`src/rtl/gray_counter_ctl_if.sv`:
```
// Control/status bundle for gray_counter_ctl: count/load strobes in, registered codes and event flags out.
interface gray_counter_ctl_if #(
    parameter int unsigned WIDTH = 4
);
    logic             i_en;
    logic             i_up;
    logic             i_load;
    logic [WIDTH-1:0] i_load_bin;
    logic [WIDTH-1:0] o_binary;
    logic [WIDTH-1:0] o_gray;
    logic [WIDTH-1:0] o_chg;
    logic             o_tc;
    logic             o_wrap;

    modport master (
        output i_en, i_up, i_load, i_load_bin,
        input  o_binary, o_gray, o_chg, o_tc, o_wrap
    );

    modport slave (
        input  i_en, i_up, i_load, i_load_bin,
        output o_binary, o_gray, o_chg, o_tc, o_wrap
    );
endinterface

```
`src/rtl/gray_counter_ctl.sv`:
```
// Up/down Gray-code counter with synchronous load, wrap or saturate at the terminal value,
// and per-step event flags (terminal, wrap, toggled-bit mask). All outputs registered.
module gray_counter_ctl #(
    parameter int unsigned          WIDTH     = 4,
    parameter bit                   WRAP      = 1'b1,
    parameter logic [WIDTH-1:0]     RESET_VAL = '0
) (
    input logic              i_clk,
    input logic              i_rst_n,
    gray_counter_ctl_if.slave bus
);
    localparam logic [WIDTH-1:0] ALL_ONES = '1;

    function automatic logic [WIDTH-1:0] to_gray(input logic [WIDTH-1:0] b);
        return b ^ (b >> 1);
    endfunction

    logic [WIDTH-1:0] bin_q,  bin_nxt;
    logic [WIDTH-1:0] gray_q, gray_nxt;
    logic [WIDTH-1:0] chg_q,  chg_nxt;
    logic             tc_q,   tc_nxt;
    logic             wrap_q, wrap_nxt;
    logic [WIDTH-1:0] step;
    logic             at_term;

    // Next-state: load beats count beats hold; saturation suppresses the step and every flag.
    always_comb begin
        bin_nxt  = bin_q;
        tc_nxt   = 1'b0;
        wrap_nxt = 1'b0;
        step     = bus.i_up ? bin_q + WIDTH'(1) : bin_q - WIDTH'(1);
        at_term  = bus.i_up ? (bin_q == ALL_ONES) : (bin_q == '0);

        if (bus.i_load) begin
            bin_nxt = bus.i_load_bin;
        end else if (bus.i_en) begin
            if (!(at_term && !WRAP)) begin
                bin_nxt  = step;
                wrap_nxt = at_term;
                tc_nxt   = bus.i_up ? (step == ALL_ONES) : (step == '0);
            end
        end

        gray_nxt = to_gray(bin_nxt);
        chg_nxt  = gray_nxt ^ gray_q;
    end

    always_ff @(posedge i_clk or negedge i_rst_n) begin
        if (!i_rst_n) begin
            bin_q  <= RESET_VAL;
            gray_q <= to_gray(RESET_VAL);
            chg_q  <= '0;
            tc_q   <= 1'b0;
            wrap_q <= 1'b0;
        end else begin
            bin_q  <= bin_nxt;
            gray_q <= gray_nxt;
            chg_q  <= chg_nxt;
            tc_q   <= tc_nxt;
            wrap_q <= wrap_nxt;
        end
    end

    assign bus.o_binary = bin_q;
    assign bus.o_gray   = gray_q;
    assign bus.o_chg    = chg_q;
    assign bus.o_tc     = tc_q;
    assign bus.o_wrap   = wrap_q;
endmodule

```
`src/flat_wrapper.sv`:
```
// flat-port wrapper written by rule: the top's interface ports become plain ports
module gray_counter_ctl_flat 
#(
    parameter int unsigned          WIDTH     = 4,
    parameter bit                   WRAP      = 1'b1,
    parameter logic [WIDTH-1:0]     RESET_VAL = '0
)
  (i_clk, i_rst_n, bus_i_en, bus_i_up, bus_i_load, bus_i_load_bin, bus_o_binary, bus_o_gray, bus_o_chg, bus_o_tc, bus_o_wrap);
  gray_counter_ctl_if #(.WIDTH(WIDTH)) bus_i ();
  input logic i_clk;
  input logic i_rst_n;
  input wire logic [$bits(bus_i.i_en)-1:0] bus_i_en;
  input wire logic [$bits(bus_i.i_up)-1:0] bus_i_up;
  input wire logic [$bits(bus_i.i_load)-1:0] bus_i_load;
  input wire logic [$bits(bus_i.i_load_bin)-1:0] bus_i_load_bin;
  output wire logic [$bits(bus_i.o_binary)-1:0] bus_o_binary;
  output wire logic [$bits(bus_i.o_gray)-1:0] bus_o_gray;
  output wire logic [$bits(bus_i.o_chg)-1:0] bus_o_chg;
  output wire logic [$bits(bus_i.o_tc)-1:0] bus_o_tc;
  output wire logic [$bits(bus_i.o_wrap)-1:0] bus_o_wrap;
  assign bus_i.i_en = bus_i_en;
  assign bus_i.i_up = bus_i_up;
  assign bus_i.i_load = bus_i_load;
  assign bus_i.i_load_bin = bus_i_load_bin;
  assign bus_o_binary = bus_i.o_binary;
  assign bus_o_gray = bus_i.o_gray;
  assign bus_o_chg = bus_i.o_chg;
  assign bus_o_tc = bus_i.o_tc;
  assign bus_o_wrap = bus_i.o_wrap;
  gray_counter_ctl #(.WIDTH(WIDTH), .WRAP(WRAP), .RESET_VAL(RESET_VAL)) u_core (.i_clk(i_clk), .i_rst_n(i_rst_n), .bus(bus_i));
endmodule
```
`config.mk`:
```
export PLATFORM = ihp-sg13g2
export DESIGN_NAME = gray_counter_ctl_flat
export DESIGN_NICKNAME = d
export VERILOG_FILES = /design/src/rtl/gray_counter_ctl_if.sv /design/src/rtl/gray_counter_ctl.sv /design/src/flat_wrapper.sv
export SDC_FILE = /design/constraint.sdc
export NUM_CORES = 1
export LEC_CHECK = 0
export BUFFER_PORTS_ARGS = -buffer_cell sg13g2_buf_2
export CORE_AREA = 22 22 85 88
export CTS_BUF_LIST = sg13g2_buf_8
export CTS_CLUSTER_SIZE = 5
export DETAILED_ROUTE_END_ITERATION = 10
export DIE_AREA = 0 0 107 110
export GPL_TIMING_DRIVEN = 1
export PLACE_DENSITY = 0.59
export SLEW_MARGIN = 10
export SYNTH_ARGS = -nofsm -noshare
export SYNTH_HDL_FRONTEND = slang
export SYNTH_SLANG_ARGS = --single-unit
```
`constraint.sdc`:
```
create_clock -name i_clk -period 1.3 [get_ports i_clk]
set_input_delay 0.13 -clock i_clk [delete_from_list [all_inputs] [get_ports i_clk]]
set_output_delay 0.13 -clock i_clk [all_outputs]
set_load 0.02 [all_outputs]
```
==> out/metrics.sh, run 1 <==
POST_CTS_HOLD_BUFFER_COUNT=0
AREAGROWTHSYNTHTOFINISH_PCT=20.7
STATUS='complete, no violations'
IRDROPWORSTVDD_mV=2.74
AVGSYNTHCELLAREA_SQ_UM=18.5
TIMING.CRITICAL_PATH.FROM_TYPE='flop'
H-TREE-DEPTH=1
GRT_PASS1_VIAS=541
GRT_FIRST_PASS_WIRELENGTH_UM=3460
INITIALDRTVIOLATIONCOUNT=21
FLOORPLAN.ROWS=17
FINAL.SETUP.WORST_SLACK_NS=0.146
CTS.REPORTEDPATHS.CLKPINSLEW_NS=0.03
WORST_CLOCK_SKEW_NS=0.00186
ROUTE.ANTENNA.REMAINING_NETS=0
POSTCTS_RESIZE_CNT=0
HOLD_PATH_CLASS='input port to flop'
METAL4ROUTEDLENGTH_UM=12
NUM_TAP_CELLS=0
POST-CTS-SETUP-BUFFERS=0
P_SEQ_FRAC=0.569
WORSTPATHREQUIRED_NS=1.31
DETAILROUTE.WIRELENGTH.METAL3_UM=1100
REMAINING_DRC_ERRORS=0
WORST_SLEW_PIN_SLEW_NS=0.264
FLOORPLAN.DIE.WIDTH_UM=107
CORE_AREA_SQ_UM=4040
TRITONCTS='built'
FINALCOREUTILIZATION=0.364
GRT_UTIL_ALL_LAYERS=0.0274
GRT_START_MAX_NET_PINS=9
NUMCTSBUFFERS=3
SLEW_VIOL_FINAL=0
TYPE_OF_THE_WORST_SETUP_PATH='flop to flop'
HOLD_WS_NS=0.196
FIN_CRIT_SH=0.887
CLOCK_PATH_BUFFERS=2
CELLLEAKAGEPOWER_nW=164
PRE_CTS_SLACK_NS=0.145
FP.DIEAREA_SQ_UM=11800
SYN_NETS=75
YS_FF_LATCH=13
NUMBER_OF_STANDARD_CELLS_IN_THE_LAYOUT_TAPS_IN_AND_FILLERS_OUT=94
TIMING.FINAL.CRIT_PERIOD_NS=1.15
NUM_VIAS=519
NUMCLOCKSINKS=13
DP.CELLS=90
NETLIST_AREA_SQ_UM=1220
HEIGHT_OF_THE_DIE_UM=110
PLACE.GP.CONGESTION=0.500
CTS_ROOT_BUFFER='sg13g2_buf_8'
MAXCAPVIOLCOUNT=0
SW_FRAC_OF_TOTAL=0.221
START_UTIL=0.302
MAXSLEWHEADROOM=0.895
SYNTH_CELLS=66
SYNTH.DISTINCT_CELLS=19
TOTALNEGATIVESETUPSLACK_NS=0
ROUTED_WIRELENGTH_UM=2210
YOSYS_WARNINGS=1
SETUP.WORST_PATH.END_CLASS='flop'
ANTENNA_FOUND_INITIAL=0
METAL2_LENGTH_UM=1100
DRV_FANOUT=0
WIRE_PER_INST_UM=23.5
DETAILED_ROUTE_VIAS_PER_INSTANCE=5.52
GRT_OVERFLOW=0
INTERNAL_POWER_mW=0.945
DRT_PRE_ANTENNA_ITERS=4
DP_HPWL_UM=1860
REPORT.FINAL.HOLD_VIOL_COUNT=0
P_TOTAL_mW=1.21
SETUP_VIOL=0
TOTAL_SWITCHING_POWER_mW=0.269
IO_BUFFER_COUNT=22
PWR-SHARE-COMB=0.216
POWER_DENSITY_nW_PER_UM2=825
POST-ROUTE-CELL-AREA_SQ_UM=1470
RSZ0062_AT_GRT='no'
PART_OF_THE_YOSYS_AREA_USED_FOR_SEQUENTIAL_ELEMENTS=0.522
TIMING.CRITICAL_PATH.FANOUT_MAX=7
FINAL_LAYOUT_SIZE_SUFFIX_GT1_FRAC=0.277
MAX_CLOCK_FREQ_MHz=867
CRITICAL_PATH_ARRIVAL_NS=1.16
PIN_COUNT=23
CLK-INSERTION-DELAY-LATE_NS=0.13
NFILLCELLS=285
PLACEMENT.CELL_AREA_SQ_UM=1400
CLOCKPOWERSHARE=0.215
LAYOUT_NET_COUNT=104
ANTENNA-DIODE-COUNT=0
==> cell usage after synthesis <==
master            n  area (sq um)
sg13g2_buf_1      2          14.5
sg13g2_nor4_1     2          21.8
sg13g2_or2_2      1          10.9
sg13g2_xnor2_1    5          72.6
sg13g2_and4_1     1          14.5
sg13g2_xor2_1     8           116
sg13g2_buf_16     1          45.4
sg13g2_nand3_1    1          9.07
sg13g2_nand3b_1   1          12.7
sg13g2_o21ai_1    8          72.6
sg13g2_nand2_1    9          65.3
sg13g2_or3_1      1          12.7
sg13g2_nand2b_1   2          18.1
sg13g2_nor2_1     2          14.5
sg13g2_or2_1      1          9.07
sg13g2_dfrbpq_1  13           637
sg13g2_a21oi_1    2          18.1
sg13g2_nand4_1    4          43.5
sg13g2_inv_1      2          10.9
==> cells by family (layout without fill, tap and decap cells) <==
group / count (synthesis) / after routing / synth area share
AND/OR/NAND/NOR: 25 / 25 / 0.190
XOR/XNOR: 13 / 13 / 0.155
flip-flops: 13 / 13 / 0.522
AO/OA/AOI/OAI: 10 / 10 / 0.0744
buffers and inverters: 5 / 33 / 0.0580
==> registers in the layout (all words and copies together) (netlist names) <==
register and flops:
u_core.bus.o_binary 4, u_core.bus.o_chg 4, u_core.bus.o_gray 3, u_core.bus.o_tc 1, u_core.bus.o_wrap 1
==> path summary, 6_finish.rpt <==
kind,end,depth (start not counted),slack (ns),start
setup reg to reg,u_core.bus.o_chg[0],5,0.15,u_core.bus.o_binary[0]
hold reg to reg,u_core.bus.o_chg[2],1,0.28,u_core.bus.o_gray[2]
hold / removal,u_core.bus.o_binary[3],3,0.20,bus_i_load_bin[3]
setup / recovery,u_core.bus.o_chg[0],5,0.15,u_core.bus.o_binary[0]
max in group asynchronous,u_core.bus.o_chg[1],2,0.78,i_rst_n
min in group asynchronous,u_core.bus.o_chg[2],1,0.22,i_rst_n
==> cells in the final DEF (no fill, tap or decap), drive strengths merged <==
cell type	n
buf	30
inv	3
a21oi	2
or3	1
xor2	8
nand2b	2
and4	1
nor2	2
xnor2	5
nor4	2
nand3	1
nand3b	1
or2	2
nand4	4
o21ai	8
dfrbpq	13
nand2	9
==> routing by layer <==
metal,GRT usage,part of all wire,up-vias
Metal1,-,-,291
Metal2,0.0584,0.50,222
Metal5,0,0,-
Metal3,0.0516,0.50,6
Metal4,0,0.0054,0
==> layout make-up <==
class                      count  area, sq um  area share
clock inverter                 1         5.44     0.00370
multi-input combinational     48          512       0.348
sequential                    13          637       0.433
inverter                       2         10.9     0.00740
timing repair buffer          27          236       0.160
clock buffer                   3         70.8      0.0481
==> critical path: stages (launching register included) <==
cell,delay (ns)
sg13g2_dfrbpq_1,0.24
sg13g2_xor2_1,0.15
sg13g2_or3_1,0.10
sg13g2_nand4_1,0.25
sg13g2_xor2_1,0.18
sg13g2_xor2_1,0.12
==> power groups by stage <==
stage / Clock (mW) / Combinational, mW / Sequential [mW]
after detailed placement: 0 / 0.268 / 0.695
after global placement: 0 / 0.267 / 0.695
after floorplan: 0 / 0.114 / 0.747
final: 0.261 / 0.262 / 0.690
after global routing: 0.282 / 0.285 / 0.696
after CTS: 0.271 / 0.269 / 0.692
Power figures use the tool's default switching activity.
==> run 2, diff against run 1 <==
CAP_MARGIN = 20   (was not set)
clock period = 1.47 ns   (was 1.3 ns; I/O delays follow)
==> out/metrics.sh, run 2 (synthesis gave the netlist of run 1 again) <==
RSZ0062_AT_GRT='no'  # unchanged
TIMING.CRITICAL_PATH.FANOUT_MAX=6  # was 7
FINAL_LAYOUT_SIZE_SUFFIX_GT1_FRAC=0.277  # unchanged
START_UTIL=0.302  # unchanged
CTS.REPORTEDPATHS.CLKPINSLEW_NS=0.03  # about the same
ROUTE.ANTENNA.REMAINING_NETS=0  # unchanged
HEIGHT_OF_THE_DIE_UM=110  # unchanged
NUMCLOCKSINKS=13  # unchanged
GLOBAL_ROUTE.USAGE.METAL3=0.0436  # was 0.0516
SETUP_VIOL=0  # unchanged
MAXSLEWHEADROOM=0.896  # was 0.895
COMMONEST_NON_FILL_NON_TAP_CELL_IN_THE_LAYOUT='sg13g2_buf_2'  # unchanged
GR-USAGE-METAL4=0  # unchanged
GRT_UTIL_ALL_LAYERS=0.0256  # was 0.0274
NUM_TAP_CELLS=0  # unchanged
METAL2_LENGTH_UM=1120  # was 1100 um
POSTCTS_RESIZE_CNT=0  # unchanged
WORSTPATHREQUIRED_NS=1.47  # was 1.31 ns
FIN_CRIT_SH=0.787  # was 0.887
REPORT.FINAL.HOLD_VIOL_COUNT=0  # unchanged
DETAILED_ROUTE_VIAS_PER_INSTANCE=5.56  # was 5.52
NUM_VIAS=523  # was 519
CORE_AREA_SQ_UM=4040  # unchanged
FP.DIEAREA_SQ_UM=11800  # unchanged
FLOORPLAN.DIE.WIDTH_UM=107  # unchanged
WORST_CLOCK_SKEW_NS=0.000431  # was 0.00186 ns
GRT_OVERFLOW=0  # unchanged
INITIALDRTVIOLATIONCOUNT=17  # was 21
WORST_SLEW_PIN_SLEW_NS=0.261  # was 0.264 ns
ANTENNA_FOUND_INITIAL=0  # unchanged
HOLD_PATH_CLASS='input port to flop'  # unchanged
SETUP.WORST_PATH.END_CLASS='flop'  # unchanged
STATUS='complete, no violations'  # unchanged
LAYOUT_COMMON_CELLS='sg13g2_buf_2 (22), sg13g2_dfrbpq_1 (13), sg13g2_nand2_1 (9), sg13g2_o21ai_1 (8), sg13g2_xor2_1 (8)'  # unchanged
GRT_PASS1_VIAS=522  # was 541
TIMING.CRITICAL_PATH.FROM_TYPE='flop'  # unchanged
AREAGROWTHSYNTHTOFINISH_PCT=20.7  # unchanged
TRITONCTS='built'  # unchanged
WIRE_PER_INST_UM=23.1  # was 23.5 um
GRT.BUSIEST_LAYER='Metal2'  # unchanged
CLOCK_PATH_BUFFERS=2  # unchanged
GRT_START_MAX_NET_PINS=9  # unchanged
SLEW_VIOL_FINAL=0  # unchanged
CLK-INSERTION-DELAY-LATE_NS=0.12  # was 0.13 ns
IRDROPWORSTVDD_mV=2.72  # was 2.74 mV
METAL4ROUTEDLENGTH_UM=14  # was 12 um
POST-CTS-SETUP-BUFFERS=0  # unchanged
H-TREE-DEPTH=1  # unchanged
DETAILROUTE.WIRELENGTH.METAL3_UM=1040  # was 1100 um
MAX_CLOCK_FREQ_MHz=864  # was 867 MHz
CTS_ROOT_BUFFER='sg13g2_buf_8'  # unchanged
FINAL.SETUP.WORST_SLACK_NS=0.313  # was 0.146 ns
IO_BUFFER_COUNT=22  # unchanged
TOTALNEGATIVESETUPSLACK_NS=0  # unchanged
LAYOUT_NET_COUNT=104  # unchanged
CELLLEAKAGEPOWER_nW=166  # was 164 nW
TYPE_OF_THE_WORST_SETUP_PATH='flop to flop'  # unchanged
REMAINING_DRC_ERRORS=0  # unchanged
DP_HPWL_UM=1870  # was 1860 um
MAXCAPVIOLCOUNT=0  # unchanged
PIN_COUNT=23  # unchanged
PRE_CTS_SLACK_NS=0.316  # was 0.145 ns
POST_CTS_HOLD_BUFFER_COUNT=0  # unchanged
ROUTED_WIRELENGTH_UM=2180  # was 2210 um
GRT_FIRST_PASS_WIRELENGTH_UM=3230  # was 3460 um
GRT_USE_METAL2=0.0605  # was 0.0584
FLOORPLAN.ROWS=17  # unchanged
NUMCTSBUFFERS=3  # unchanged
DRT_PRE_ANTENNA_ITERS=4  # unchanged
TIMING.FINAL.CRIT_PERIOD_NS=1.16  # was 1.15 ns
ANTENNA-DIODE-COUNT=0  # unchanged
POWER_DENSITY_nW_PER_UM2=727  # was 825 nW/um^2
PLACE.GP.CONGESTION=0.499  # was 0.500
CRITICAL_PATH_ARRIVAL_NS=1.15  # was 1.16 ns
DRV_FANOUT=0  # unchanged
NFILLCELLS=273  # was 285
==> run 2: cell counts in the layout (fill, tap and decap cells not counted) <==
Identical to the previous run, type by type.
==> run 2: path summary, 6_finish.rpt <==
| check | from | cells past startpoint | end | slack [ns] |
|---|---|---|---|---|
| worst min-delay path | bus_i_load_bin[3] | 3 | u_core.bus.o_binary[3] | 0.22 |
| worst min register to register | u_core.bus.o_gray[2] | 1 | u_core.bus.o_chg[2] | 0.27 |
| worst max-delay path | u_core.bus.o_binary[1] | 6 | u_core.bus.o_gray[1] | 0.31 |
| min in group asynchronous | i_rst_n | 1 | u_core.bus.o_chg[2] | 0.27 |
| max in group asynchronous | i_rst_n | 2 | u_core.bus.o_chg[3] | 0.97 |
| worst max register to register | u_core.bus.o_binary[1] | 6 | u_core.bus.o_gray[1] | 0.31 |
==> run 2: final cells by class <==
class                   instances  area (sq um)  share of cell area
clock buffers                   3          70.8              0.0481
multi-input cells              48           512               0.348
flip-flops and latches         13           637               0.433
clock inverters                 1          5.44             0.00370
repair buffers                 27           236               0.160
inverters                       2          10.9             0.00740
==> run 2: routing by layer <==
| layer | part of all wire | up-vias |
|---|---|---|
| Metal1 | - | 292 |
| Metal2 | 0.52 | 225 |
| Metal5 | 0 | - |
| Metal4 | 0.0064 | 0 |
| Metal3 | 0.48 | 6 |
==> run 2: critical path, stage by stage, from the launching register on <==
cell and delay, ns:
sg13g2_dfrbpq_1 0.22, sg13g2_buf_1 0.14, sg13g2_nand4_1 0.15, sg13g2_o21ai_1 0.08, sg13g2_xnor2_1 0.08, sg13g2_o21ai_1 0.20
sg13g2_xor2_1 0.15
==> run 2: stage by stage <==
stage               utilization  hold WS (ns)  area [sq um]  power (mW)  std cells
finish                    0.364         0.217          1470        1.07         94
global route              0.364         0.221          1470        1.11         94
CTS                       0.364         0.213          1470        1.08         94
detailed placement        0.345         0.264          1400       0.852         90
global placement          0.345         0.260          1400       0.850         90
floorplan                     -         0.241          1220       0.762         66
==> run 2: report_power, final <==
part	internal [mW]	switching (mW)
clock network	0.152	0.0744
registers	0.581	0.0290
logic	0.102	0.131
total	0.836	0.234
==> run 3, diff against run 2 <==
PLACE_DENSITY = 0.61   (was 0.59)
clock period = 1 ns   (was 1.47 ns; I/O delays follow)
==> out/metrics.sh, run 3 (synthesis gave the netlist of run 1 again) <==
STATUS='complete, but fails checks'  # was complete, no violations
FAILED_CHECKS='setup timing'
CTS.REPORTEDPATHS.CLKPINSLEW_NS=0.03  # about the same
GRT_FIRST_PASS_WIRELENGTH_UM=3480  # was 3230 um
FP.DIEAREA_SQ_UM=11800  # unchanged
SW_FRAC_OF_TOTAL=0.225  # was 0.219
NUMCLOCKSINKS=13  # unchanged
CRITICAL_PATH_ARRIVAL_NS=1.00  # was 1.15 ns
HOLD_PATH_CLASS='input port to flop'  # unchanged
PRE_CTS_SLACK_NS=-0.0684  # was 0.316 ns
GRT_OVERFLOW=0  # unchanged
DP_HPWL_UM=1890  # was 1870 um
SETUP.WORST_PATH.END_CLASS='flop'  # unchanged
FINAL_LAYOUT_SIZE_SUFFIX_GT1_FRAC=0.337  # was 0.277
PLACE.GP.CONGESTION=0.475  # was 0.499
CTS_ROOT_BUFFER='sg13g2_buf_8'  # unchanged
GRT_UTIL_ALL_LAYERS=0.0283  # was 0.0256
WORST_CLOCK_SKEW_NS=0.000588  # was 0.000431 ns
GRT_START_MAX_NET_PINS=9  # unchanged
NUMBER_OF_STANDARD_CELLS_IN_THE_LAYOUT_TAPS_IN_AND_FILLERS_OUT=101  # was 94
RSZ0062_AT_GRT='yes'  # was no
NUM_VIAS=554  # was 523
ANTENNA_FOUND_INITIAL=0  # unchanged
IO_BUFFER_COUNT=22  # unchanged
REPORT.FINAL.HOLD_VIOL_COUNT=0  # unchanged
REMAINING_DRC_ERRORS=0  # unchanged
SLEW_VIOL_FINAL=0  # unchanged
LAYOUT_NET_COUNT=111  # was 104
CELLLEAKAGEPOWER_nW=163  # was 166 nW
CLK-INSERTION-DELAY-LATE_NS=0.13  # was 0.12 ns
START_UTIL=0.302  # unchanged
HOLD_WS_NS=0.165  # was 0.217 ns
WORSTSETUPENDPOINT='u_core.bus.o_gray[1]'  # unchanged
WORSTPATHREQUIRED_NS=1.00  # was 1.47 ns
LAYOUT_COMMON_CELLS='sg13g2_buf_2 (25), sg13g2_dfrbpq_1 (11), sg13g2_nand2_1 (9), sg13g2_o21ai_1 (8), sg13g2_xor2_1 (8)'  # was sg13g2_buf_2 (22), sg13g2_dfrbpq_1 (13), sg13g2_nand2_1 (9), sg13g2_o21ai_1 (8), sg13g2_xor2_1 (8)
TIMING.CRITICAL_PATH.FROM_TYPE='flop'  # unchanged
TRITONCTS='built'  # unchanged
WORST_SLEW_PIN_SLEW_NS=0.196  # was 0.261 ns
P_SEQ_FRAC=0.555  # was 0.570
MAXCAPVIOLCOUNT=0  # unchanged
SETUP_VIOL=1  # was 0
TOTAL_SWITCHING_POWER_mW=0.366  # was 0.234 mW
TIMING.CRITICAL_PATH.FANOUT_MAX=6  # unchanged
NUM_TAP_CELLS=0  # unchanged
FF2FF_PATH_DEPTH=6  # unchanged
POWER_DENSITY_nW_PER_UM2=1040  # was 727 nW/um^2
WIRE_PER_INST_UM=23.1  # about the same
CORE_AREA_SQ_UM=4040  # unchanged
FINALCOREUTILIZATION=0.388  # was 0.364
INITIALDRTVIOLATIONCOUNT=30  # was 17
CLOCK_PATH_BUFFERS=2  # unchanged
GRT_PASS1_VIAS=529  # was 522
P_TOTAL_mW=1.62  # was 1.07 mW
MAX_CLOCK_FREQ_MHz=999  # was 864 MHz
FINAL.SETUP.WORST_SLACK_NS=-0.000741  # was 0.313 ns
AREAGROWTHSYNTHTOFINISH_PCT=28.4  # was 20.7%
INTERNAL_POWER_mW=1.26  # was 0.836 mW
DP.CELLS=93  # was 90
ROUTE.ANTENNA.REMAINING_NETS=0  # unchanged
NUMCTSBUFFERS=3  # unchanged
FLOORPLAN.DIE.WIDTH_UM=107  # unchanged
POST_CTS_HOLD_BUFFER_COUNT=0  # unchanged
ROUTED_WIRELENGTH_UM=2340  # was 2180 um
COMMONEST_NON_FILL_NON_TAP_CELL_IN_THE_LAYOUT='sg13g2_buf_2'  # unchanged
REG2REG_SLACK_NS=-0.0007  # was 0.31 ns
DETAILED_ROUTE_VIAS_PER_INSTANCE=5.49  # was 5.56
DRV_FANOUT=0  # unchanged
CP-STARTPOINT='u_core.bus.o_binary[0]'  # was u_core.bus.o_binary[1]
DRT_PRE_ANTENNA_ITERS=4  # unchanged
FLOORPLAN.ROWS=17  # unchanged
REGTOREGENDPOINT='u_core.bus.o_gray[1]'  # unchanged
CLOCKPOWERSHARE=0.211  # was 0.212
MAXSLEWHEADROOM=0.922  # was 0.896
CRIT-REG2REG-LAUNCH='u_core.bus.o_binary[0]'  # was u_core.bus.o_binary[1]
IRDROPWORSTVDD_mV=2.93  # was 2.72 mV
H-TREE-DEPTH=1  # unchanged
FIN_CRIT_SH=1.00  # was 0.787
TYPE_OF_THE_WORST_SETUP_PATH='flop to flop'  # unchanged
PIN_COUNT=23  # unchanged
PWR-SHARE-COMB=0.235  # was 0.218
TIMING.FINAL.CRIT_PERIOD_NS=1.00  # was 1.16 ns
HEIGHT_OF_THE_DIE_UM=110  # unchanged
ANTENNA-DIODE-COUNT=0  # unchanged
run 3: changes by cell type in the layout (fill, tap and decap cells not counted):
cell | previous run | this run
sg13g2_dfrbpq_1 | 13 | 11
sg13g2_dfrbpq_2 | 0 | 2
sg13g2_buf_2 | 22 | 25
sg13g2_nor4_2 | 0 | 1
sg13g2_nor4_1 | 2 | 1
sg13g2_buf_1 | 5 | 7
sg13g2_buf_4 | 0 | 1
sg13g2_buf_8 | 3 | 4
run 3: worst min-delay path by stage:
stage                              start                      to  slack, ns  cells after the start
finish                 bus_i_load_bin[3]  u_core.bus.o_binary[3]       0.16                      3
global route           bus_i_load_bin[3]  u_core.bus.o_binary[3]       0.17                      3
CTS                    bus_i_load_bin[3]  u_core.bus.o_binary[3]       0.16                      3
detailed placement  u_core.bus.o_gray[2]     u_core.bus.o_chg[2]       0.26                      1
global placement    u_core.bus.o_gray[2]     u_core.bus.o_chg[2]       0.26                      1
floorplan                       bus_i_en       u_core.bus.o_wrap       0.19                      2
run 3: layer usage:
| metal | up-vias | global-route usage | wire length [um] |
|---|---|---|---|
| Metal5 | - | 0 | 0 |
| Metal4 | 0 | 0 | 13 |
| Metal1 | 307 | - | - |
| Metal3 | 8 | 0.0417 | 1000 |
| Metal2 | 239 | 0.0752 | 1320 |
run 3: final cells by class:
| class | instances | area, sq um |
|---|---|---|
| flip-flops and latches | 13 | 640 |
| clock buffers | 3 | 70.8 |
| fillers | 259 | 2470 |
| multi-input cells | 48 | 523 |
| clock inverters | 1 | 5.44 |
| repair buffers | 34 | 316 |
| inverters | 2 | 10.9 |
run 3: stage by stage:
stage | TNS, ns | area [sq um]
3_5_place_dp | -0.117 | 1420
5_1_grt | -0.318 | 1570
2_1_floorplan | -0.151 | 1220
6_report | -0.000741 | 1570
3_3_place_gp | -0.0791 | 1420
4_1_cts | 0 | 1520
run 3: power groups by stage:
| stage | clock network (mW) | logic (mW) | registers, mW |
|---|---|---|---|
| 2_1_floorplan | 0 | 0.148 | 0.973 |
| 3_3_place_gp | 0 | 0.356 | 0.902 |
| 3_5_place_dp | 0 | 0.358 | 0.905 |
| 4_1_cts | 0.351 | 0.368 | 0.899 |
| 5_1_grt | 0.364 | 0.414 | 0.908 |
| 6_report | 0.342 | 0.381 | 0.901 |
run 3: timing repair:
item / 4_1_cts / 5_1_grt
cloned: 0 / 0
setup endpoints to repair: 3 / 6
pin swaps: 2 / 2
setup buffers: 2 / 2
resized for setup: 1 / 6
run 3: worst max-delay path: stages (launching register included):
cell and delay [ns]:
sg13g2_dfrbpq_2 0.21, sg13g2_or2_2 0.14, sg13g2_o21ai_1 0.12, sg13g2_xnor2_1 0.09
sg13g2_o21ai_1 0.10, sg13g2_buf_2 0.12, sg13g2_xor2_1 0.11
